This run uses the IHP SG13G2 PDK with a modified .lib file. The gates' delay, capacitance and power values were changed, so the results differ from those of the original IHP SG13G2. The other PDK files (.lef, .gds, wire RC) are unchanged.

File: config.mk
export PLATFORM = ihp-sg13g2
export DESIGN_NAME = dcache_ctrl_flat
export DESIGN_NICKNAME = d
export VERILOG_FILES = /design/src/rtl/dcache_pkg.sv /design/src/rtl/dcache_if.sv /design/src/rtl/dcache_array.sv /design/src/rtl/dcache_ctrl.sv /design/src/flat_wrapper.sv
export SDC_FILE = /design/constraint.sdc
export NUM_CORES = 1
export LEC_CHECK = 0
export BUFFER_PORTS_ARGS = -buffer_cell sg13g2_buf_1
export CAP_MARGIN = 15
export CORE_ASPECT_RATIO = 1.4
export CORE_MARGIN = 22
export CORE_UTILIZATION = 65
export CTS_BUF_LIST = sg13g2_buf_8 sg13g2_buf_16
export DETAILED_ROUTE_END_ITERATION = 6
export LIB_FILES = /design/modified/sg13g2_stdcell_typ_1p20V_25C.lib
export PLACE_DENSITY = 0.95
export SETUP_SLACK_MARGIN = 0.05
export SYNTH_ARGS = -nofsm -noshare
export SYNTH_HDL_FRONTEND = slang
export SYNTH_HIERARCHICAL = 1
export SYNTH_SLANG_ARGS = --single-unit
File: constraint.sdc
create_clock -name clk -period 6.5 [get_ports clk]
set_input_delay 0 -clock clk [delete_from_list [all_inputs] [get_ports clk]]
set_output_delay 0 -clock clk [all_outputs]
set_load 0.1 [all_outputs]
File: src/rtl/dcache_pkg.sv
// Shared types and sizing helpers for the direct-mapped write-through data cache.
package dcache_pkg;

    localparam int ADDR_W = 12;
    localparam int DATA_W = 32;

    typedef enum logic [2:0] {
        IDLE,
        LOOKUP,
        MEM_RD,
        WAIT,
        MEM_WR,
        DONE
    } state_t;

    function automatic int idx_w(input int lines);
        return $clog2(lines);
    endfunction

    function automatic int tag_w(input int lines);
        return ADDR_W - $clog2(lines);
    endfunction

endpackage

File: src/rtl/dcache_if.sv
// Core request/response and backing-RAM bus seen by the data cache.
interface dcache_if;
    import dcache_pkg::*;

    logic [ADDR_W-1:0] address;
    logic [DATA_W-1:0] data;
    logic              r_en;
    logic              w_en;
    logic              stall;
    logic [DATA_W-1:0] saida_cache;
    logic [ADDR_W-1:0] mem_addr;
    logic [DATA_W-1:0] mem_wdata;
    logic              mem_re;
    logic              mem_we;
    logic [DATA_W-1:0] mem_rdata;

    modport master (
        output address, data, r_en, w_en, mem_rdata,
        input  stall, saida_cache, mem_addr, mem_wdata, mem_re, mem_we
    );

    modport slave (
        input  address, data, r_en, w_en, mem_rdata,
        output stall, saida_cache, mem_addr, mem_wdata, mem_re, mem_we
    );

endinterface

File: src/rtl/dcache_array.sv
// Single-port line storage {valid, tag, data}; read data appears the cycle after the address.
module dcache_array #(
    parameter int LINES = 16,
    parameter int IDX_W = 4,
    parameter int WIDTH = 41
) (
    input  logic             clk,
    input  logic [IDX_W-1:0] addr,
    input  logic             we,
    input  logic [WIDTH-1:0] wdata,
    output logic [WIDTH-1:0] rdata
);

    logic [WIDTH-1:0] mem [LINES];

    always_ff @(posedge clk) begin
        if (we) begin
            mem[addr] <= wdata;
        end
        rdata <= mem[addr];
    end

endmodule

File: src/rtl/dcache_ctrl.sv
// Direct-mapped, write-through, no-write-allocate data cache controller for the
// multicycle core's memory stage.
module dcache_ctrl
    import dcache_pkg::*;
#(
    parameter int LINES   = 16,
    parameter int MEM_LAT = 2
) (
    input  logic        clk,
    input  logic        rst,
    dcache_if.slave     bus,
    output logic [15:0] hit_count,
    output logic [15:0] miss_count
);

    localparam int IDX_W  = idx_w(LINES);
    localparam int TAG_W  = tag_w(LINES);
    localparam int LINE_W = 1 + TAG_W + DATA_W;
    localparam int CNT_W  = $clog2(MEM_LAT + 1);

    state_t            state;
    logic [ADDR_W-1:0] addr_q;
    logic [DATA_W-1:0] data_q;
    logic              is_store;
    logic              armed;
    logic [LINES-1:0]  valid;
    logic [CNT_W-1:0]  wait_cnt;

    logic [IDX_W-1:0]  arr_addr;
    logic              arr_we;
    logic [LINE_W-1:0] arr_wdata;
    logic [LINE_W-1:0] arr_rdata;
    logic              hit;

    wire [IDX_W-1:0] idx_q = addr_q[IDX_W-1:0];
    wire [TAG_W-1:0] tag_q = addr_q[ADDR_W-1:IDX_W];

    dcache_array #(
        .LINES (LINES),
        .IDX_W (IDX_W),
        .WIDTH (LINE_W)
    ) u_array (
        .clk   (clk),
        .addr  (arr_addr),
        .we    (arr_we),
        .wdata (arr_wdata),
        .rdata (arr_rdata)
    );

    assign hit = valid[idx_q] && arr_rdata[LINE_W-1]
              && (arr_rdata[DATA_W +: TAG_W] == tag_q);

    // In IDLE the array is addressed straight from the core so the line is ready in LOOKUP.
    always_comb begin
        arr_addr  = (state == IDLE) ? bus.address[IDX_W-1:0] : idx_q;
        arr_we    = 1'b0;
        arr_wdata = {1'b1, tag_q, data_q};
        if (state == LOOKUP && is_store && hit) begin
            arr_we = 1'b1;
        end else if (state == WAIT && wait_cnt == '0) begin
            arr_we    = 1'b1;
            arr_wdata = {1'b1, tag_q, bus.mem_rdata};
        end
    end

    always_ff @(posedge clk or posedge rst) begin
        if (rst) begin
            state           <= IDLE;
            addr_q          <= '0;
            data_q          <= '0;
            is_store        <= 1'b0;
            armed           <= 1'b1;
            valid           <= '0;
            wait_cnt        <= '0;
            hit_count       <= '0;
            miss_count      <= '0;
            bus.stall       <= 1'b0;
            bus.saida_cache <= '0;
            bus.mem_addr    <= '0;
            bus.mem_wdata   <= '0;
            bus.mem_re      <= 1'b0;
            bus.mem_we      <= 1'b0;
        end else begin
            bus.mem_re    <= 1'b0;
            bus.mem_we    <= 1'b0;
            bus.mem_addr  <= '0;
            bus.mem_wdata <= '0;

            // Re-arm only once the core has released its enable, so a held request is not replayed.
            if (!bus.r_en && !bus.w_en) begin
                armed <= 1'b1;
            end

            case (state)
                IDLE: begin
                    if (armed && (bus.r_en || bus.w_en)) begin
                        addr_q    <= bus.address;
                        data_q    <= bus.data;
                        is_store  <= bus.w_en;
                        armed     <= 1'b0;
                        bus.stall <= 1'b1;
                        state     <= LOOKUP;
                    end
                end
                LOOKUP: begin
                    if (is_store) begin
                        bus.mem_we    <= 1'b1;
                        bus.mem_addr  <= addr_q;
                        bus.mem_wdata <= data_q;
                        state         <= MEM_WR;
                    end else if (hit) begin
                        bus.saida_cache <= arr_rdata[DATA_W-1:0];
                        if (hit_count != 16'hFFFF) begin
                            hit_count <= hit_count + 16'd1;
                        end
                        bus.stall <= 1'b0;
                        state     <= DONE;
                    end else begin
                        if (miss_count != 16'hFFFF) begin
                            miss_count <= miss_count + 16'd1;
                        end
                        bus.mem_re   <= 1'b1;
                        bus.mem_addr <= addr_q;
                        state        <= MEM_RD;
                    end
                end
                MEM_RD: begin
                    wait_cnt <= CNT_W'(MEM_LAT - 1);
                    state    <= WAIT;
                end
                WAIT: begin
                    if (wait_cnt == '0) begin
                        bus.saida_cache <= bus.mem_rdata;
                        valid[idx_q]    <= 1'b1;
                        bus.stall       <= 1'b0;
                        state           <= DONE;
                    end else begin
                        wait_cnt <= wait_cnt - CNT_W'(1);
                    end
                end
                MEM_WR: begin
                    bus.stall <= 1'b0;
                    state     <= DONE;
                end
                DONE: begin
                    state <= IDLE;
                end
                default: begin
                    state <= IDLE;
                end
            endcase
        end
    end

endmodule

File: src/flat_wrapper.sv
// flat-port wrapper written by rule: the top's interface ports become plain ports
module dcache_ctrl_flat import dcache_pkg::*;
#(
    parameter int LINES   = 16,
    parameter int MEM_LAT = 2
)
  (clk, rst, hit_count, miss_count, bus_address, bus_data, bus_r_en, bus_w_en, bus_mem_rdata, bus_stall, bus_saida_cache, bus_mem_addr, bus_mem_wdata, bus_mem_re, bus_mem_we);
  dcache_if bus_i ();
  input  logic clk;
  input  logic rst;
  output logic [15:0] hit_count;
  output logic [15:0] miss_count;
  input wire logic [$bits(bus_i.address)-1:0] bus_address;
  input wire logic [$bits(bus_i.data)-1:0] bus_data;
  input wire logic [$bits(bus_i.r_en)-1:0] bus_r_en;
  input wire logic [$bits(bus_i.w_en)-1:0] bus_w_en;
  input wire logic [$bits(bus_i.mem_rdata)-1:0] bus_mem_rdata;
  output wire logic [$bits(bus_i.stall)-1:0] bus_stall;
  output wire logic [$bits(bus_i.saida_cache)-1:0] bus_saida_cache;
  output wire logic [$bits(bus_i.mem_addr)-1:0] bus_mem_addr;
  output wire logic [$bits(bus_i.mem_wdata)-1:0] bus_mem_wdata;
  output wire logic [$bits(bus_i.mem_re)-1:0] bus_mem_re;
  output wire logic [$bits(bus_i.mem_we)-1:0] bus_mem_we;
  assign bus_i.address = bus_address;
  assign bus_i.data = bus_data;
  assign bus_i.r_en = bus_r_en;
  assign bus_i.w_en = bus_w_en;
  assign bus_i.mem_rdata = bus_mem_rdata;
  assign bus_stall = bus_i.stall;
  assign bus_saida_cache = bus_i.saida_cache;
  assign bus_mem_addr = bus_i.mem_addr;
  assign bus_mem_wdata = bus_i.mem_wdata;
  assign bus_mem_re = bus_i.mem_re;
  assign bus_mem_we = bus_i.mem_we;
  dcache_ctrl #(.LINES(LINES), .MEM_LAT(MEM_LAT)) u_core (.clk(clk), .rst(rst), .bus(bus_i), .hit_count(hit_count), .miss_count(miss_count));
endmodule
File: ihp-sg13g2_excerpts/config.mk
# From ihp-sg13g2/config.mk (excerpt)
# A value set with ?= is a default, which the design's own settings replace.
export DONT_USE_CELLS += \
sg13g2_lgcp_1 \
sg13g2_sighold \
sg13g2_slgcp_1 \
sg13g2_dfrbp_2
export MIN_ROUTING_LAYER    ?= Metal2
export MAX_ROUTING_LAYER    ?= Metal5
File: ihp-sg13g2_excerpts/tech.lef
# From ihp-sg13g2/lef/sg13g2_tech.lef (excerpt)
LAYER Metal2
  TYPE ROUTING ;
  DIRECTION VERTICAL ;
  PITCH 0.48 ;
  WIDTH 0.20 ;
END Metal2
LAYER Metal3
  TYPE ROUTING ;
  DIRECTION HORIZONTAL ;
  PITCH 0.42 ;
  WIDTH 0.20 ;
END Metal3
LAYER Metal4
  TYPE ROUTING ;
  DIRECTION VERTICAL ;
  PITCH 0.48 ;
  WIDTH 0.20 ;
END Metal4
LAYER Metal5
  TYPE ROUTING ;
  DIRECTION HORIZONTAL ;
  PITCH 0.42 ;
  WIDTH 0.20 ;
END Metal5
# From ihp-sg13g2/lef/sg13g2_stdcell.lef (excerpt)
SITE CoreSite
  CLASS CORE ;
  SIZE 0.48 BY 3.78 ;
END CoreSite
File: ihp-sg13g2_excerpts/setRC.tcl
# From ihp-sg13g2/setRC.tcl (excerpt)
# kohm/um and pF/um, for estimates until the routed wires are extracted.
set_layer_rc -layer Metal2 -resistance 2.53519E-03 -capacitance 1.69121E-04
set_layer_rc -layer Metal3 -resistance 1.54329E-03 -capacitance 1.82832E-04
set_layer_rc -layer Metal4 -resistance 6.31424E-04 -capacitance 1.66454E-04
set_layer_rc -layer Metal5 -resistance 6.84051E-04 -capacitance 8.57431E-05
set_wire_rc -signal -resistance 2.07259E-03 -capacitance 1.73072E-04
set_wire_rc -clock -resistance 2.48603E-03 -capacitance 1.44812E-04
File: ihp-sg13g2_excerpts/modified/cells.lib
/* Modified .lib (not the original IHP SG13G2 values) */
/* Excerpt of the modified library that the flow read. Cells: for some kinds of gate, the type with
   the most total area after synthesis of the first run. It also covers part of the worst setup path
   after synthesis of the first run. Some of that path's arcs have their delay table, with only the
   index points near the path's slews and loads. Where several tables fit an arc's edges, the
   slowest sets its delay; tables that set no delay on this path are left out. The other tables are
   samples, cut to their first index points. Other cells, attributes and tables are omitted. */
/* /design/modified/sg13g2_stdcell_typ_1p20V_25C.lib (modified) */
library (sg13g2_stdcell_typ_1p20V_25C) {
  delay_model : table_lookup;
  capacitive_load_unit (1,pf);
  leakage_power_unit : "1pW";
  time_unit : "1ns";
  voltage_unit : "1V";
  nom_voltage : 1.2;
  power_lut_template (POWER_7x7ds1) {
    variable_1 : input_transition_time;
    variable_2 : total_output_net_capacitance;
  }
  lu_table_template (TIMING_DELAY_7x7ds1) {
    variable_1 : input_net_transition;
    variable_2 : total_output_net_capacitance;
  }
  power_lut_template (passive_POWER_7x1ds1) {
    variable_1 : input_transition_time;
  }
  cell (sg13g2_a21o_1) {
    area : 12.7008;
    pin (X) {
      direction : "output";
      function : "((A1*A2)+B1)";
      timing () {
        related_pin : "A1";
        timing_sense : positive_unate;
        timing_type : combinational;
        when : "!B1";
        cell_rise (TIMING_DELAY_7x7ds1) {
          index_1 ("0.0186, 0.0966, 0.174");
          index_2 ("0.001, 0.0234");
          values ( \
            "0.0605765, 0.113595", \
            "0.0874822, 0.140594", \
            "0.10655, 0.160504" \
          );
        }
      }
    }
    pin (A1) {
      direction : "input";
      capacitance : 0.00410355;
    }
    pin (A2) {
      direction : "input";
      capacitance : 0.00423908;
    }
    pin (B1) {
      direction : "input";
      capacitance : 0.00397376;
    }
  }
  cell (sg13g2_a22oi_1) {
    area : 10.8486;
    cell_leakage_power : 254.123;
    pin (Y) {
      direction : "output";
      function : "!((A1*A2)+(B1*B2))";
    }
    pin (A1) {
      direction : "input";
      capacitance : 0.00468645;
    }
    pin (A2) {
      direction : "input";
      capacitance : 0.00467449;
    }
    pin (B1) {
      direction : "input";
      capacitance : 0.00458718;
    }
    pin (B2) {
      direction : "input";
      capacitance : 0.00455324;
    }
  }
  cell (sg13g2_and2_1) {
    area : 9.072;
    cell_leakage_power : 243.57;
    pin (X) {
      direction : "output";
      function : "(A*B)";
    }
    pin (A) {
      direction : "input";
      capacitance : 0.0031782;
    }
    pin (B) {
      direction : "input";
      capacitance : 0.00317015;
    }
  }
  cell (sg13g2_and3_2) {
    area : 12.7008;
    pin (X) {
      direction : "output";
      function : "(A*B*C)";
      timing () {
        related_pin : "A";
        timing_sense : positive_unate;
        timing_type : combinational;
        cell_rise (TIMING_DELAY_7x7ds1) {
          index_1 ("0.0186, 0.0966");
          index_2 ("0.001, 0.0468");
          values ( \
            "0.0739589, 0.132422", \
            "0.0968128, 0.155716" \
          );
        }
      }
    }
    pin (A) {
      direction : "input";
      capacitance : 0.00319308;
    }
    pin (B) {
      direction : "input";
      capacitance : 0.00315495;
    }
    pin (C) {
      direction : "input";
      capacitance : 0.0031598;
    }
  }
  cell (sg13g2_buf_16) {
    area : 45.36;
    pin (X) {
      direction : "output";
      function : "A";
      timing () {
        related_pin : "A";
        timing_sense : positive_unate;
        timing_type : combinational;
        cell_fall (TIMING_DELAY_7x7ds1) {
          index_1 ("0.0186, 0.0966");
          index_2 ("0.001, 0.3744");
          values ( \
            "0.0700664, 0.143812", \
            "0.111174, 0.186356" \
          );
        }
      }
    }
    pin (A) {
      direction : "input";
      capacitance : 0.0177319;
    }
  }
  cell (sg13g2_buf_8) {
    area : 23.5872;
    cell_leakage_power : 886.643;
    pin (X) {
      direction : "output";
      function : "A";
      internal_power () {
        related_pin : "A";
        rise_power (POWER_7x7ds1) {
          index_1 ("0.0186, 0.0966, 0.174");
          index_2 ("0.001, 0.1872, 0.312");
          values ( \
            "0.0191911, 0.021386, 0.021497", \
            "0.0188131, 0.0203318, 0.020857", \
            "0.0190493, 0.020014, 0.0201339" \
          );
        }
      }
    }
    pin (A) {
      direction : "input";
      capacitance : 0.00890841;
    }
  }
  cell (sg13g2_dfrbpq_1) {
    area : 48.9888;
    cell_leakage_power : 975.086;
    pin (Q) {
      direction : "output";
      function : "IQ";
      timing () {
        related_pin : "CLK";
        timing_sense : non_unate;
        timing_type : rising_edge;
        cell_fall (TIMING_DELAY_7x7ds1) {
          index_1 ("0.0186, 0.0966, 0.174");
          index_2 ("0.001, 0.0234, 0.039");
          values ( \
            "0.101828, 0.138018, 0.160862", \
            "0.12665, 0.162923, 0.185858", \
            "0.143337, 0.179591, 0.202501" \
          );
        }
      }
    }
    pin (CLK) {
      direction : "input";
      capacitance : 0.0034344;
      internal_power () {
        rise_power (passive_POWER_7x1ds1) {
          index_1 ("0.0186, 0.0966, 0.174");
          values ( \
            "0.00684902, 0.00660951, 0.00662588" \
          );
        }
      }
    }
    pin (D) {
      direction : "input";
      capacitance : 0.00176033;
    }
    pin (RESET_B) {
      direction : "input";
      capacitance : 0.00630746;
    }
    ff (IQ,IQN) {
      clear : "RESET_B'";
      clocked_on : "CLK";
      next_state : "D";
    }
  }
  cell (sg13g2_inv_1) {
    area : 5.4432;
    cell_leakage_power : 132.937;
    pin (Y) {
      direction : "output";
      function : "!(A)";
      timing () {
        related_pin : "A";
        timing_sense : negative_unate;
        timing_type : combinational;
        cell_rise (TIMING_DELAY_7x7ds1) {
          index_1 ("0.0186, 0.0966, 0.174");
          index_2 ("0.001, 0.0234");
          values ( \
            "0.013984, 0.0577299", \
            "0.0270867, 0.0866177", \
            "0.0336323, 0.1095" \
          );
        }
      }
    }
    pin (A) {
      direction : "input";
      capacitance : 0.00421515;
    }
  }
  cell (sg13g2_mux2_1) {
    area : 18.144;
    cell_leakage_power : 290.68;
    pin (X) {
      direction : "output";
      function : "(!S*A0)+(S*A1)";
      internal_power () {
        related_pin : "S";
        rise_power (POWER_7x7ds1) {
          index_1 ("0.0186, 0.0966");
          index_2 ("0.001, 0.0234");
          values ( \
            "0.00535529, 0.00557985", \
            "0.0053014, 0.00551457" \
          );
        }
      }
    }
    pin (A0) {
      direction : "input";
      capacitance : 0.00305861;
    }
    pin (A1) {
      direction : "input";
      capacitance : 0.00317307;
    }
    pin (S) {
      direction : "input";
      capacitance : 0.00555534;
    }
  }
  cell (sg13g2_mux4_1) {
    area : 38.1024;
    pin (X) {
      direction : "output";
      function : "(A0*(!S0*!S1))+(A1*(S0*!S1))+(A2*(!S0*S1))+(A3*(S0*S1))";
      timing () {
        related_pin : "A0";
        timing_sense : positive_unate;
        timing_type : combinational;
        cell_rise (TIMING_DELAY_7x7ds1) {
          index_1 ("0.0186, 0.0966, 0.174");
          index_2 ("0.001, 0.0234, 0.039");
          values ( \
            "0.10037, 0.158538, 0.191364", \
            "0.124426, 0.182692, 0.21553", \
            "0.144542, 0.203501, 0.236354" \
          );
        }
      }
    }
    pin (A0) {
      direction : "input";
      capacitance : 0.00306064;
    }
    pin (A1) {
      direction : "input";
      capacitance : 0.00303571;
    }
    pin (A2) {
      direction : "input";
      capacitance : 0.00305916;
    }
    pin (A3) {
      direction : "input";
      capacitance : 0.00312709;
    }
    pin (S0) {
      direction : "input";
      capacitance : 0.00907366;
    }
    pin (S1) {
      direction : "input";
      capacitance : 0.00551985;
    }
  }
  cell (sg13g2_nand2_1) {
    area : 7.2576;
    cell_leakage_power : 102.369;
    pin (Y) {
      direction : "output";
      function : "!(A*B)";
    }
    pin (A) {
      direction : "input";
      capacitance : 0.00308795;
    }
    pin (B) {
      direction : "input";
      capacitance : 0.00318659;
    }
  }
  cell (sg13g2_nand2b_2) {
    area : 14.5152;
    pin (Y) {
      direction : "output";
      function : "!(!A_N*B)";
      timing () {
        related_pin : "A_N";
        timing_sense : positive_unate;
        timing_type : combinational;
        cell_rise (TIMING_DELAY_7x7ds1) {
          index_1 ("0.0186, 0.0966");
          index_2 ("0.001, 0.0468, 0.078");
          values ( \
            "0.0448143, 0.0899118, 0.118648", \
            "0.0708272, 0.11634, 0.14509" \
          );
        }
      }
    }
    pin (A_N) {
      direction : "input";
      capacitance : 0.00235366;
    }
    pin (B) {
      direction : "input";
      capacitance : 0.00600876;
    }
  }
  cell (sg13g2_nor3_2) {
    area : 16.3296;
    cell_leakage_power : 282.279;
    pin (Y) {
      direction : "output";
      function : "!(A+B+C)";
      timing () {
        related_pin : "C";
        timing_sense : negative_unate;
        timing_type : combinational;
        cell_rise (TIMING_DELAY_7x7ds1) {
          index_1 ("0.0186, 0.0966, 0.174");
          index_2 ("0.001, 0.0468");
          values ( \
            "0.0402792, 0.220568", \
            "0.0604888, 0.24607", \
            "0.0728983, 0.2727" \
          );
        }
      }
    }
    pin (A) {
      direction : "input";
      capacitance : 0.0055869;
    }
    pin (B) {
      direction : "input";
      capacitance : 0.00557925;
    }
    pin (C) {
      direction : "input";
      capacitance : 0.00540469;
    }
  }
  cell (sg13g2_o21ai_1) {
    area : 9.072;
    cell_leakage_power : 236.817;
    pin (Y) {
      direction : "output";
      function : "!((A1+A2)*B1)";
      timing () {
        related_pin : "A1";
        timing_sense : negative_unate;
        timing_type : combinational;
        cell_rise (TIMING_DELAY_7x7ds1) {
          index_1 ("0.0186, 0.0966, 0.174");
          index_2 ("0.001, 0.0234, 0.039");
          values ( \
            "0.0661731, 0.221391, 0.327674", \
            "0.0943948, 0.253472, 0.360035", \
            "0.112745, 0.280927, 0.387881" \
          );
        }
      }
    }
    pin (A1) {
      direction : "input";
      capacitance : 0.0034727;
    }
    pin (A2) {
      direction : "input";
      capacitance : 0.00344082;
    }
    pin (B1) {
      direction : "input";
      capacitance : 0.00330592;
    }
  }
  cell (sg13g2_tiehi) {
    area : 7.2576;
    cell_leakage_power : 116.132;
    pin (L_HI) {
      direction : "output";
      function : "1";
    }
  }
  cell (sg13g2_xor2_1) {
    area : 14.5152;
    cell_leakage_power : 417.686;
    pin (X) {
      direction : "output";
      function : "(A^B)";
      timing () {
        related_pin : "A";
        timing_sense : non_unate;
        timing_type : combinational;
        cell_rise (TIMING_DELAY_7x7ds1) {
          index_1 ("0.0186, 0.0966, 0.174");
          index_2 ("0.001, 0.0234");
          values ( \
            "0.0557899, 0.181134", \
            "0.0829726, 0.212579", \
            "0.0996075, 0.239048" \
          );
        }
      }
    }
    pin (A) {
      direction : "input";
      capacitance : 0.00810083;
    }
    pin (B) {
      direction : "input";
      capacitance : 0.00724121;
    }
  }
}
# results with the modified .lib
==> Word level (Yosys, flattened, before mapping) <==
Memories as Yosys holds them, arrays and structs flattened. A register that Yosys moved wholly into a read port is not among the register bits.
Cells that the tools add are included.
{ "op_classes": {"order_cmp": 2, "bitwise": 3, "muxes": 40, "n_addsub": 3, "n_eq_ne": 12, "n_reduce_logical": 24} }
{ "ops": {"columns": ["operator", "n"], "rows": [
  ["32-bit 2-to-1 mux", 7],
  ["32-bit case mux with 2 select lines", 1],
  ["12-bit 2-to-1 mux", 3],
  ["16-bit by 1-bit adder with 16-bit output, second input constant", 2],
  ["16-bit inequality test, second input constant", 2],
  ["1-bit 2-to-1 mux", 18],
  ["16-bit bitwise OR", 1],
  ["3-bit case mux with 5 select lines", 1],
  ["3-bit 2-to-1 mux", 4],
  ["4-bit AND reduction", 3],
  ["8-bit equality test", 1],
  ["1-bit logical AND", 8],
  ["2-bit inequality test, second input constant", 4],
  ["2-bit AND reduction", 4],
  ["3-bit by 2-bit equality test with 1-bit output, second input constant", 2],
  ["4-bit by 5-bit less-than comparator with 1-bit output, second input constant", 1],
  ["5-bit AND reduction", 1],
  ["1-bit binary-select mux with 4-bit select", 1],
  ["1-bit demux with 4-bit select", 1],
  ["4-bit by 1-bit greater-or-equal comparator with 1-bit output, second input constant", 1],
  ["4-bit 2-to-1 mux", 1],
  ["1-bit case mux with 4 select lines", 1],
  ["2-bit case mux with 2 select lines", 1],
  ["2-bit nonzero test", 2],
  ["11 further kinds", 13]
]} }
{ "totals": {"ramBits": 640, "in_bits": 80, "wordCells": 101, "n_memories": 1, "regBits": 219} }
{ "mem_list": {"columns": ["name", "depth", "width", "rd", "rd_clocked_by_memory_dff", "wr", "line", "source"], "rows": [
  ["u_core.u_array.mem", 16, 40, 1, 1, 1, "dcache_array.sv:14", "logic [WIDTH-1:0] mem [LINES];"]
]} }

==> Logic depth before layout (Yosys ltp) <==
Gate-level depths: netlist of the first run.
{ "logic_depth": {"word_depth": 8, "depth_mapped": 14, "mapped_depth_nobuf": 8} }

==> By module <==
Netlist of the first run, hierarchy kept.
{ "by_module_without_submodules": {"columns": ["mod", "area_per_inst_um2", "n_inst", "seq_area_each_um2", "cells_each"], "rows": [
  ["dcache_array", 57478.9, 1, 34145.2, 1894],
  ["dcache_ctrl", 14756.5, 1, 8720.0, 616]
]} }

==> Worst setup path after synthesis of the first run <==
No wires, ideal clock.
{ "synth_timing": {"path_type": "register -> register", "startpoint": "register u_core.addr_q[1]", "endpoint": "memory u_core/u_array/mem[1][0] in the netlist's numbering", "t_required_ns": 6.421, "synth_period_minus_slack_ns": 1.518, "n_path_buf": 6, "stages_incl_launch_ff": 15, "arrival_time_ns": 1.440, "setup_time_ns": 0.079, "setup_slack_ns": 4.982, "path_cell_list": "dfrbpq_1 buf_16 mux2_1 mux4_1 nand2b_2 and3_2 buf_8 a21o_1 buf_4 nand3b_1 buf_4 nor3_2 buf_8 buf_16 mux2_1"} }
{ "synth_via": {"elab_chain_cells": 8} }
{ "synth_rtl": {"columns": ["element", "line", "source"], "rows": [
  ["start: declaration", "dcache_ctrl.sv:22", "logic [ADDR_W-1:0] addr_q;"],
  ["start signal: assignment", "dcache_ctrl.sv:97", "addr_q <= bus.address;"],
  ["1-bit binary-select mux with 4-bit select", "dcache_ctrl.sv:50", "assign hit = valid[idx_q] && arr_rdata[LINE_W-1]"],
  ["1-bit 2-to-1 mux (implied by the code)", "dcache_ctrl.sv:50", null],
  ["1-bit logical AND", "dcache_ctrl.sv:50", null],
  ["1-bit logical AND", "dcache_ctrl.sv:51", "&& (arr_rdata[DATA_W +: TAG_W] == tag_q);"],
  ["1-bit logical AND", "dcache_ctrl.sv:58", "if (state == LOOKUP && is_store && hit) begin"],
  ["1-bit 2-to-1 mux", "dcache_ctrl.sv:58", null],
  ["net u_core.arr_we", "dcache_ctrl.sv:30", "logic arr_we;"],
  ["1-bit 2-to-1 mux", "dcache_array.sv:17", "if (we) begin"],
  ["1-bit 2-to-1 mux (implied by the code)", "dcache_array.sv:18", "mem[addr] <= wdata;"],
  ["end: declaration", "dcache_array.sv:14", null]
]} }
The timed path passes the listed nets, and every way through them passes these cells. The select of a mux whose other input is x is not followed.

==> Worst setup path after layout of the first run <==
{ "layout_timing": {"startpoint": "register u_core.state[0]", "endpoint": "register u_core.u_array.rdata[18], read port of u_core.u_array.mem"} }
{ "layout_via": {"elab_chain_cells": 2} }
{ "layout_rtl": {"columns": ["element", "line", "source"], "rows": [
  ["start: declaration", "dcache_ctrl.sv:21", "state_t state;"],
  ["start signal: assignment", "dcache_ctrl.sv:68", "state <= IDLE;"],
  ["start signal: assignment", "dcache_ctrl.sv:102", "state <= LOOKUP;"],
  ["start signal: assignment", "dcache_ctrl.sv:110", "state <= MEM_WR;"],
  ["3-bit zero test", "dcache_ctrl.sv:55", "arr_addr = (state == IDLE) ? bus.address[IDX_W-1:0] : idx_q;"],
  ["4-bit 2-to-1 mux", "dcache_ctrl.sv:55", null],
  ["net u_core.arr_addr[1]", "dcache_ctrl.sv:29", "logic [IDX_W-1:0] arr_addr;"],
  ["end: declaration", "dcache_array.sv:11", "output logic [WIDTH-1:0] rdata"]
]} }
The timed path passes the listed nets, and every way through them passes these cells.
A chain may end at the register's enable or synchronous reset.

==> Cells and area after synthesis of the first run, for the excerpt's cell types <==
{ "synth_cell_usage": {"columns": ["lib_cell", "n", "total_area_um2"], "rows": [
  ["dfrbpq_1", 875, 42865.2],
  ["mux2_1", 811, 14714.8],
  ["mux4_1", 166, 6325.0],
  ["buf_8", 86, 2028.5],
  ["a22oi_1", 83, 900.4],
  ["buf_16", 15, 680.4],
  ["and2_1", 52, 471.7],
  ["nand2_1", 58, 420.9],
  ["xor2_1", 20, 290.3],
  ["a21o_1", 19, 241.3],
  ["nor3_2", 14, 228.6],
  ["inv_1", 25, 136.1],
  ["o21ai_1", 10, 90.7],
  ["nand2b_2", 5, 72.6],
  ["tiehi", 2, 14.5],
  ["and3_2", 1, 12.7],
  ["types not in the excerpt (19)", 268, 2741.6],
  ["total", 2510, 72235.4]
]} }

==> Cell delays on the worst setup path before layout of the first run <==
No wires, ideal clock.
{ "synth_path_start": {"path_type": "register -> register", "launch_clock_arrival_ns": 0.0000} }
{ "synth_arcs": {"columns": ["lib_cell", "arc", "edges", "in_slew_ns", "output_load_pF", "arc_delay_ns"], "rows": [
  ["dfrbpq_1", "CLK to Q", "rise to fall", 0.0000, 0.0284, 0.1395],
  ["buf_16", "A to X", "fall to fall", 0.0618, 0.0394, 0.1005],
  ["mux2_1", "S to X", "fall to rise", 0.0275, 0.0031, 0.0919],
  ["mux4_1", "A0 to X", "rise to rise", 0.0238, 0.0024, 0.1056],
  ["nand2b_2", "A_N to Y", "rise to rise", 0.0241, 0.0127, 0.0582],
  ["and3_2", "A to X", "rise to rise", 0.0288, 0.0300, 0.1140],
  ["buf_8", "A to X", "rise to rise", 0.0564, 0.0371, 0.0982],
  ["a21o_1", "A1 to X", "rise to rise", 0.0371, 0.0040, 0.0741],
  ["buf_4", "A to X", "rise to rise", 0.0265, 0.0160, 0.0970],
  ["nand3b_1", "C to Y", "rise to fall", 0.0374, 0.0037, 0.0546],
  ["buf_4", "A to X", "fall to fall", 0.0396, 0.0211, 0.0961],
  ["nor3_2", "C to Y", "fall to rise", 0.0352, 0.0091, 0.0765],
  ["buf_8", "A to X", "rise to rise", 0.0822, 0.0777, 0.1300],
  ["buf_16", "A to X", "rise to rise", 0.0594, 0.0561, 0.0962],
  ["mux2_1", "S to X", "rise to fall", 0.0328, 0.0018, 0.1073]
]} }
{ "synth_capture": {"arrival_time_ns": 1.4395, "t_required_ns": 6.4211, "setup_slack_ns": 4.9816} }

# results with the modified .lib
==> qor.txt, run 1 <==
Slew Limit Fails - 0
CTS tree - built
Failing checks - max-fanout violations
CTS resizes - 0
Crit path arrival time - 4.21 ns
Hold buffer count at CTS - 79
Status - finished with violations
Final hold violations - 0
Vias/cell - 7.24
DP HPWL - 101000 um
Vias in the first global route - 26700
Clock Skews - 0.0142 ns
Final setup violation count - 0
# diodes - 0
Gr ovfl total - 0
Clk Latency, worst-skew pair - 0.40 ns
Die height - 438 um
Minimum clock period after layout - 3.89 ns
Cell area after synthesis - 0.0722 sq mm
Pin count of the biggest net entering global routing - 17
Clock sinks - 875
Overall Global Routing Usage - 14.5%
Fraction of layout cells with a size suffix above 1 - 4.89%
Number of buffers added on ports - 190
Max Cap Violations - 0
Maximum fanout along the worst path - 8
First-pass GRT wire length - 235000 um
Die area - 0.143 sq mm
DR pass1 iterations - 5
Max Clock Freq - 0.257 GHz
CP Launch Type - flip-flop
Crit path cell chain - nor2_1 -> inv_1 -> nor2_2 -> mux2_1 -> buf_1 -> buf_1 -> buf_1 -> buf_1 -> buf_1 -> buf_1 -> mux4_1 -> a22oi_1 -> nand2_1
Chip Width - 326 um
Number of tapcells - 0
Required time of the critical path - 6.82 ns
Clk pin slew, worst setup/hold paths - 0.03 ns
Max-fanout violation count - 1
Peak supply drop - 1.93 mV
DRC Markers - 0
FF+latch count, synth - 875
Worst slew pin tran - 0.587 ns
Min Hold Slack - 0.161 ns
WS Path Type - reg -> reg
Core area - 0.111 sq mm
Synth Area per Inst - 28.8 sq um
Hold Crit Class - in -> reg
CP Buf/Inv Count - 7
Dominant synthesized flop cell - dfrbpq_1
Area delta synth->final - 16.2%
Setup TNS - 0 ns
Unique masters post-synth - 35
CP top delay family - buffers and inverters
Initial antenna violation count - 0
Sequential area share after synthesis - 59.3%
I/O Pins - 191
CP max stage cell - buf_1
1st-iter DRT viols - 2267
Root Buffer - buf_16
Synthesized instance count - 2510
RSZ-0062 raised after global routing - no
Yosys warning total - 5
Postcts setup bufs - 0
Antenna-violating nets left - 0
# rows - 104
Routed len/inst - 44.2 um
Nets - 3736
Final Cycle Share - 59.9%
Vias - 26500
Crit path top cell by count - buf_1
Worst path max stage delay - 0.52 ns
Leakage - 4380 nW
Power Dens Cells - 175 mW/mm^2
Relative slew slack - 76.6%
CTS Buffer Depth - 3
Max H-tree Level - 4
Drt total wl - 162000 um
Starting Density - 65.3%
CP endpoint kind - flip-flop
CTS buffer count - 127
Routability cong. - 0.554
## worst reg2reg max path, stage delays in order, from the launching register on
cell and delay (ns):
dfrbpq_1 0.14, nor2_1 0.13, inv_1 0.09, nor2_2 0.14
mux2_1 0.19, buf_1 0.40, buf_1 0.45, buf_1 0.47
buf_1 0.43, buf_1 0.45, buf_1 0.52, mux4_1 0.26
a22oi_1 0.09, nand2_1 0.06
## final cells by class
type | count | area (sq um)
multi-input combinational | 1349 | 25000
tie | 698 | 5070
sequential | 875 | 42900
fill | 3416 | 26600
inverter | 25 | 136
clock buffer | 130 | 5900
timing repair buffer | 580 | 4930
## logic make-up (layout without fill, tap and decap cells)
kind of cell	count (synthesis)	after routing	share of synthesized area [%]
buf+inv	284	735	5.98
simple gates	222	222	3.09
xor+xnor	32	32	0.643
compound gates	118	118	1.80
other cells	2	698	0.0201
mux	977	977	29.1
flops	875	875	59.3
## stage by stage
| step | util [%] | cell area, sq um | instances | worst slack [ns] | total power, W |
|---|---|---|---|---|---|
| detailed placement | 69.4 | 76700 | 3448 | 2.91 | 0.0111 |
| finish | 75.9 | 83900 | 3657 | 2.61 | 0.0147 |
| CTS | 75.9 | 83900 | 3657 | 2.78 | 0.0145 |
| global placement | 69.4 | 76700 | 3448 | 2.99 | 0.0108 |
| floorplan | - | 77300 | 3206 | 3.96 | 0.00996 |
| global route | 75.9 | 83900 | 3657 | 2.54 | 0.0152 |
## cell usage after synthesis (4+ instances only)
| master | instances | area (sq um) |
|---|---|---|
| nor2_2 | 16 | 174 |
| inv_1 | 25 | 136 |
| buf_16 | 15 | 680 |
| buf_4 | 36 | 523 |
| nor3_2 | 14 | 229 |
| nand2b_2 | 5 | 72.6 |
| mux4_1 | 166 | 6320 |
| and2_1 | 52 | 472 |
| buf_1 | 85 | 617 |
| a22oi_1 | 83 | 900 |
| nor2b_1 | 7 | 63.5 |
| buf_2 | 37 | 336 |
| nand4_1 | 11 | 120 |
| o21ai_1 | 10 | 90.7 |
| xnor2_1 | 12 | 174 |
| a21oi_1 | 4 | 36.3 |
| nand3_1 | 9 | 81.6 |
| dfrbpq_1 | 875 | 42900 |
| buf_8 | 86 | 2030 |
| nor4_2 | 10 | 218 |
| a21o_1 | 19 | 241 |
| mux2_1 | 811 | 14700 |
| nor2_1 | 14 | 102 |
| nand2_1 | 58 | 421 |
| nor3_1 | 9 | 81.6 |
| xor2_1 | 20 | 290 |
## power breakdown
group	switching, W	internal [W]
Combinational	0.00306	0.00168
Sequential	0.000770	0.00593
Clock	0.00176	0.00151
Total	0.00559	0.00912
## registers in the layout, indices dropped and copies added, names as in the netlist
register,flops
u_core/bus.saida_cache,32
u_core/wait_cnt,2
u_core/bus.mem_addr,12
u_core/addr_q,12
u_core/u_array/mem,656
u_core/u_array/rdata,41
u_core/bus.stall,1
u_core/bus.mem_wdata,32
u_core/data_q,32
u_core/bus.mem_we,1
u_core/hit_count,16
u_core/valid,16
u_core/miss_count,16
u_core/is_store,1
u_core/armed,1
u_core/bus.mem_re,1
u_core/state,3
## metal layers
| layer | global-route usage, % | wire, um |
|---|---|---|
| Metal2 | 40.2 | 86900 |
| Metal4 | 1.79 | 14300 |
| Metal5 | 0 | 140 |
| Metal3 | 18.7 | 60500 |
## final timing paths
| path | start | to | slack, ns | cells after the start |
|---|---|---|---|---|
| worst max-delay path | u_core/state[0]$_DFFE_PP0P_ | u_core/u_array/rdata[18]$_DFF_P_ | 2.61 | 13 |
| min in group asynchronous | rst | u_core/bus.saida_cache[15]$_DFFE_PP0P_ | 0.47 | 4 |
| worst max register to register | u_core/state[0]$_DFFE_PP0P_ | u_core/u_array/rdata[18]$_DFF_P_ | 2.61 | 13 |
| max in group asynchronous | rst | u_core/bus.mem_addr[9]$_DFF_PP0_ | 4.61 | 8 |
| worst min register to register | u_core/data_q[15]$_DFFE_PP0P_ | u_core/bus.mem_wdata[15]$_DFF_PP0_ | 0.19 | 1 |
| worst min-delay path | bus_data[8] | u_core/data_q[8]$_DFFE_PP0P_ | 0.16 | 3 |
## layout by cell type (no fill, tap or decap), types with 11 or more instances in the layout
master         count
a22oi_1           83
inv_1             25
nand2_1           58
buf_1            501
nand4_1           11
dfrbpq_1         875
a21o_1            19
xor2_1            20
mux4_1           166
nor2_2            16
nor2_1            14
mux2_1           811
dlygate4sd3_1     79
nor3_2            14
xnor2_1           12
and2_1            52
tiehi            698
buf_16           130
(Power assumes the default switching activity.)
==> run 2: changes to the inputs <==
--- a/config.mk
+++ b/config.mk
@@ -9,11 +9,11 @@
 export CAP_MARGIN = 15
 export CORE_ASPECT_RATIO = 1.4
 export CORE_MARGIN = 22
-export CORE_UTILIZATION = 65
+export CORE_UTILIZATION = 60
 export CTS_BUF_LIST = sg13g2_buf_8 sg13g2_buf_16
 export DETAILED_ROUTE_END_ITERATION = 6
 export LIB_FILES = /design/modified/sg13g2_stdcell_typ_1p20V_25C.lib
-export PLACE_DENSITY = 0.95
+export PLACE_DENSITY = 0.92
 export SETUP_SLACK_MARGIN = 0.05
 export SYNTH_ARGS = -nofsm -noshare
 export SYNTH_HDL_FRONTEND = slang
==> constraint.sdc (replaced) <==
create_clock -name clk -period 3.7 [get_ports clk]
set_input_delay 0 -clock clk [delete_from_list [all_inputs] [get_ports clk]]
set_output_delay 0 -clock clk [all_outputs]
set_load 0.1 [all_outputs]
# results with the modified .lib
==> qor.txt, run 2 (synthesis results as in run 1) <==
DP HPWL - 93800 um (-6.7%)
Maximum fanout along the worst path - 8 (unchanged)
Fillers - 4296 (+26%)
Global routing usage on Metal3 - 17.8% (-0.94 points)
Max-fanout violation count - 1 (unchanged)
Min Hold Slack - 0.145 ns (-0.0160 ns)
First-pass GRT wire length - 209000 um (-11%)
Nets - 3760 (+0.64%)
Worst setup margin - 1.11 ns (-1.49 ns)
Core area - 0.120 sq mm (+8.1%)
Clk pin slew, worst setup/hold paths - 0.03 ns (about the same)
Final hold violations - 0 (unchanged)
RSZ-0062 raised after global routing - no
Max Clock Freq - 0.386 GHz (+50%)
Starting Density - 60.4% (-4.9 points)
Final setup violation count - 0 (unchanged)
Die area - 0.153 sq mm (+7.3%)
CP endpoint kind - flip-flop
Slew Limit Fails - 0 (unchanged)
Pin count of the biggest net entering global routing - 17 (unchanged)
Power Dens Cells - 301 mW/mm^2 (+72%)
Die height - 455 um (+3.7%)
Pwr Total - 0.0253 W (+72%)
Initial antenna violation count - 1 (+1)
Antenna-violating nets left - 0 (unchanged)
Max Cap Violations - 0 (unchanged)
Commonest non-fill, non-tap cell in the layout - dfrbpq_1
CTS Buffer Depth - 3 (unchanged)
Number of buffers added on ports - 190 (unchanged)
Busiest metal layer after global routing - Metal2
CTS tree - built
Overall Global Routing Usage - 11.9% (-2.6 points)
Leakage - 5400 nW (+23%)
Relative slew slack - 78.5% (+1.9 points)
Most frequent cells in the layout - 875 x dfrbpq_1, 811 x mux2_1, 698 x tiehi, 509 x buf_1, 166 x mux4_1
CTS resizes - 0 (unchanged)
Largest reg by FF count - u_core/u_array/mem
WS Path Type - reg -> reg
I/O Pins - 191 (unchanged)
Drt total wl - 142000 um (-12%)
Setup TNS - 0 ns (unchanged)
Clock sinks - 875 (unchanged)
Place WS - 1.26 ns (-1.65 ns)
DRC Markers - 0 (unchanged)
1st-iter DRT viols - 1666 (-27%)
Number of tapcells - 0 (unchanged)
Vias/cell - 6.55 (-9.6%)
Clk Latency, worst-skew pair - 0.41 ns (about the same)
Peak supply drop - 3.26 mV (+69%)
Vias in the first global route - 25400 (-4.9%)
DR pass1 iterations - 5 (unchanged)
Gr ovfl total - 0 (unchanged)
Routed len/inst - 38.5 um (-13%)
Worst slew pin tran - 0.539 ns (-0.0486 ns)
# rows - 108 (+3.8%)
Crit path arrival time - 2.92 ns (-1.29 ns)
Area delta synth->final - 16.5%
Largest register FFs - 656 (unchanged)
Max H-tree Level - 4 (unchanged)
Routability cong. - 0.527 (-4.7%)
Final Cycle Share - 69.9% (+10 points)
CTS buffer count - 127 (unchanged)
Global Route Metal4 Usage - 0.661% (-1.1 points)
Clock Skews - 0.0242 ns (+0.0100 ns)
Status - finished with violations
Failing checks - max-fanout violations
CP Launch Type - flip-flop
Minimum clock period after layout - 2.59 ns (-1.31 ns)
Root Buffer - buf_16
Metal2 usage - 30.3% (-9.9 points)
# diodes - 0 (unchanged)
Vias - 24100 (-9.0%)
Required time of the critical path - 4.04 ns (-2.78 ns)
Postcts setup bufs - 0 (unchanged)
Fraction of layout cells with a size suffix above 1 - 5.30% (+0.40 points)
Chip Width - 337 um (+3.5%)
Hold Crit Class - in -> reg
Largest registers - u_core/u_array/mem x656, u_core/u_array/rdata x41
## run 2: final timing paths
kind	startpoint	endpoint	slack [ns]	depth (start not counted)
worst min register to register	u_core/data_q[31]$_DFFE_PP0P_	u_core/bus.mem_wdata[31]$_DFF_PP0_	0.18	1
max in group asynchronous	rst	u_core/bus.mem_wdata[9]$_DFF_PP0_	2.35	6
worst min-delay path	bus_data[14]	u_core/data_q[14]$_DFFE_PP0P_	0.15	3
worst max register to register	u_core/state[1]$_DFFE_PP0P_	u_core/u_array/rdata[18]$_DFF_P_	1.11	12
worst max-delay path	u_core/state[1]$_DFFE_PP0P_	u_core/u_array/rdata[18]$_DFF_P_	1.11	12
min in group asynchronous	rst	u_core/data_q[10]$_DFFE_PP0P_	0.33	3
## run 2: report_power, final
part           switching [W]  internal (W)  total (W)
clock network        0.00301       0.00265    0.00567
logic                0.00509       0.00296    0.00806
registers            0.00120        0.0104     0.0116
total                0.00931        0.0160     0.0253
## run 2: what timing repair did
action	CTS	global route
hold endpoints to repair	244	0
setup endpoints to repair	0	0
hold buffers	79	0
## run 2: layout make-up
cell class,count,area [sq um],share of cell area (%)
clock buffers,130,5900,7.01
inverters,25,136,0.162
flip-flops and latches,875,42900,50.9
repair buffers,604,5150,6.12
multi-input cells,1349,25000,29.8
tie cells,698,5070,6.02
## run 2: metrics by stage
step | instance area [sq um] | util (%) | std cells
detailed placement | 77000 | 64.4 | 3472
global route | 84200 | 70.4 | 3681
global placement | 77000 | 64.4 | 3472
floorplan | 77300 | - | 3206
finish | 84200 | 70.4 | 3681
CTS | 84200 | 70.4 | 3681
## run 2: layer usage
metal	vias up	share of wire [%]	routed length [um]
Metal4	12	4.6	6550
Metal3	814	42	59300
Metal1	11700	-	-
Metal5	-	0.042	60
Metal2	11600	54	75800
## run 2: worst max-delay path: stages (launching register included)
cell      delay [ns]
dfrbpq_1        0.14
nor2_1          0.06
inv_1           0.05
nor2_2          0.07
o21ai_1         0.41
buf_1           0.31
buf_1           0.28
buf_1           0.32
buf_1           0.31
buf_1           0.28
mux4_1          0.15
a22oi_1         0.08
nand2_1         0.05
==> run 3: changes to the inputs <==
==> constraint.sdc (replaced) <==
create_clock -name clk -period 2.4 [get_ports clk]
set_input_delay 0 -clock clk [delete_from_list [all_inputs] [get_ports clk]]
set_output_delay 0 -clock clk [all_outputs]
set_load 0.1 [all_outputs]
# results with the modified .lib
==> qor.txt, run 3 (synthesis results as in run 1) <==
R2R Path Start - u_core/addr_q[9]$_DFFE_PP0P_
Critical Path Sink - u_core/u_array/mem[3][26]$_DFFE_PP_
Crit path arrival time - 2.56 ns (-0.36 ns)
Max-fanout violation count - 1 (unchanged)
Fraction of layout cells with a size suffix above 1 - 7.58% (+2.3 points)
Final Cycle Share - 92.6% (+23 points)
Switching pwr - 0.0143 W (+54%)
Postcts setup bufs - 0 (unchanged)
Vias in the first global route - 25300 (-0.48%)
Die area - 0.153 sq mm (unchanged)
First-pass GRT wire length - 206000 um (-1.4%)
Part of the power in registers - 45.9% (about the same)
Core area - 0.120 sq mm (unchanged)
Starting Density - 60.4% (unchanged)
CP Launch Type - flip-flop
CTS Buffer Depth - 3 (unchanged)
Initial antenna violation count - 0 (-1)
Setup TNS - 0 ns (unchanged)
WS Path Type - reg -> reg
Nets - 3775 (+0.40%)
# rows - 108 (unchanged)
Worst setup margin - 0.177 ns (-0.936 ns)
Clk Latency, worst-skew pair - 0.41 ns (about the same)
Worst path max stage delay - 0.60 ns (+0.19 ns)
Status - finished with violations
Failing checks - max-fanout violations
Vias - 23800 (-1.2%)
Clk pin slew, worst setup/hold paths - 0.03 ns (about the same)
Reg2reg path depth - 9 (-3)
Clock Skews - 0.0128 ns (-0.0114 ns)
Peak supply drop - 7.15 mV (+120%)
Worst slew pin tran - 0.727 ns (+0.188 ns)
Area delta synth->final - 17.6%
CTS tree - built
Vias/cell - 6.44 (-1.6%)
Largest registers - u_core/u_array/mem x656, u_core/u_array/rdata x41
Drt total wl - 139000 um (-1.7%)
DRC Markers - 0 (unchanged)
Max Clock Freq - 0.450 GHz (+16%)
Max Cap Violations - 0 (unchanged)
Cell count along the critical path - 9 (-3)
Antenna-violating nets left - 0 (unchanged)
Final setup violation count - 0 (unchanged)
Number of tapcells - 0 (unchanged)
CP Buf/Inv Count - 1 (-5)
CP endpoint kind - flip-flop
Logic gate share of total power - 31.8% (about the same)
Reg2reg end - u_core/u_array/mem[3][26]$_DFFE_PP_
Placed Instance Area - 0.0777 sq mm (+1.0%)
Routed len/inst - 37.7 um (-2.1%)
Clock sinks - 875 (unchanged)
Gr ovfl total - 0 (unchanged)
Post-layout util - 71.0% (+0.64 points)
Max H-tree Level - 4 (unchanged)
Number of buffers added on ports - 190 (unchanged)
Place WS - 0.226 ns (-1.03 ns)
Required time of the critical path - 2.73 ns (-1.31 ns)
Most frequent cells in the layout - 875 x dfrbpq_1, 811 x mux2_1, 698 x tiehi, 440 x buf_1, 166 x mux4_1
1st-iter DRT viols - 1499 (-10%)
CP top delay family - simple AND/OR/NAND/NOR gates
Slew Limit Fails - 0 (unchanged)
Crit path cell chain - xor2_1 -> nor4_2 -> and4_1 -> and3_2 -> a21o_1 -> nand3_1 -> nor3_2 -> buf_8 -> mux2_1
Maximum fanout along the worst path - 8 (unchanged)
Worst setup startpoint - u_core/addr_q[9]$_DFFE_PP0P_
CTS buffer count - 127 (unchanged)
CP max stage cell - nor3_2
Flop-to-flop setup slack - 0.18 ns (-0.94 ns)
Power Dens Cells - 460 mW/mm^2 (+53%)
Switching portion of total power - 36.6% (-0.082 points)
DR pass1 iterations - 5 (unchanged)
# diodes - 0 (unchanged)
Relative slew slack - 71.0% (-7.5 points)
Pin count of the biggest net entering global routing - 17 (unchanged)
Leakage - 5340 nW (-1.1%)
Min Hold Slack - 0.150 ns (+0.00478 ns)
I/O Pins - 191 (unchanged)
Chip Width - 337 um (unchanged)
DP HPWL - 95800 um (+2.1%)
Root Buffer - buf_16
Overall Global Routing Usage - 11.7% (-0.19 points)
Minimum clock period after layout - 2.22 ns (-0.364 ns)
Hold Crit Class - in -> reg
Final Cell Area - 0.0849 sq mm (+0.91%)
Pint - 0.0247 W (+54%)
Largest reg by FF count - u_core/u_array/mem
Commonest non-fill, non-tap cell in the layout - dfrbpq_1
RSZ-0062 raised after global routing - no
Routability cong. - 0.520 (-1.3%)
Clock share of power - 22.3% (about the same)
Largest register FFs - 656 (unchanged)
Die height - 455 um (unchanged)
Final hold violations - 0 (unchanged)
-- run 3: cell count changes in the layout (fill, tap and decap cells not counted), sizes merged --
cell / delta
buf: +15
-- run 3: worst min path at each step --
| stage | start | to | slack (ns) | depth (start not counted) |
|---|---|---|---|---|
| floorplan | bus_address[0] | u_core/addr_q[0]$_DFFE_PP0P_ | 0.07 | 2 |
| global placement | bus_data[30] | u_core/data_q[30]$_DFFE_PP0P_ | 0.15 | 2 |
| detailed placement | bus_address[5] | u_core/addr_q[5]$_DFFE_PP0P_ | 0.15 | 2 |
| CTS | bus_data[20] | u_core/data_q[20]$_DFFE_PP0P_ | 0.08 | 3 |
| global route | bus_data[14] | u_core/data_q[14]$_DFFE_PP0P_ | 0.08 | 3 |
| finish | bus_address[10] | u_core/addr_q[10]$_DFFE_PP0P_ | 0.15 | 3 |
-- run 3: power groups by stage --
stage	clock network [W]	registers [W]	logic [W]
5_1_grt	0.00918	0.0182	0.0132
3_3_place_gp	0	0.0178	0.0118
2_1_floorplan	0	0.0187	0.00822
3_5_place_dp	0	0.0179	0.0120
4_1_cts	0.00868	0.0179	0.0123
6_report	0.00870	0.0179	0.0124
-- run 3: final cells by class --
| cell class | instances | area, sq um |
|---|---|---|
| Tie cell | 698 | 5070 |
| Clock buffer | 130 | 5900 |
| Inverter | 25 | 138 |
| Fill cell | 4248 | 34600 |
| Timing Repair Buffer | 619 | 5920 |
| Multi-Input combinational cell | 1349 | 25000 |
| Sequential cell | 875 | 42900 |
-- run 3: stage by stage --
stage | std cells | power, W
floorplan | 3206 | 0.0270
global placement | 3487 | 0.0295
detailed placement | 3487 | 0.0300
CTS | 3696 | 0.0389
global route | 3696 | 0.0406
finish | 3696 | 0.0391
-- run 3: timing repair --
action	in CTS	in global routing
gates resized for setup	0	0
hold buffers	79	0
endpoints found under the hold margin	153	0
setup endpoints to repair	0	0
-- run 3: routing by layer --
metal | vias to the layer above | wire (um) | GRT usage, %
Metal5 | - | 23 | 0
Metal4 | 6 | 5820 | 0.554
Metal3 | 713 | 57200 | 17.2
Metal2 | 11400 | 76300 | 30.3
Metal1 | 11700 | - | -
-- run 3: worst register-to-register path, delay by kind of cell, from the launching register on --
family / cells / stage delay (ns)
and+or+nand+nor: 5 / 1.27
buffers and inverters: 1 / 0.28
DFF: 1 / 0.18
xor gates and xnor gates: 1 / 0.14
AOI/OAI and AO/OA: 1 / 0.14
muxes: 1 / 0.14
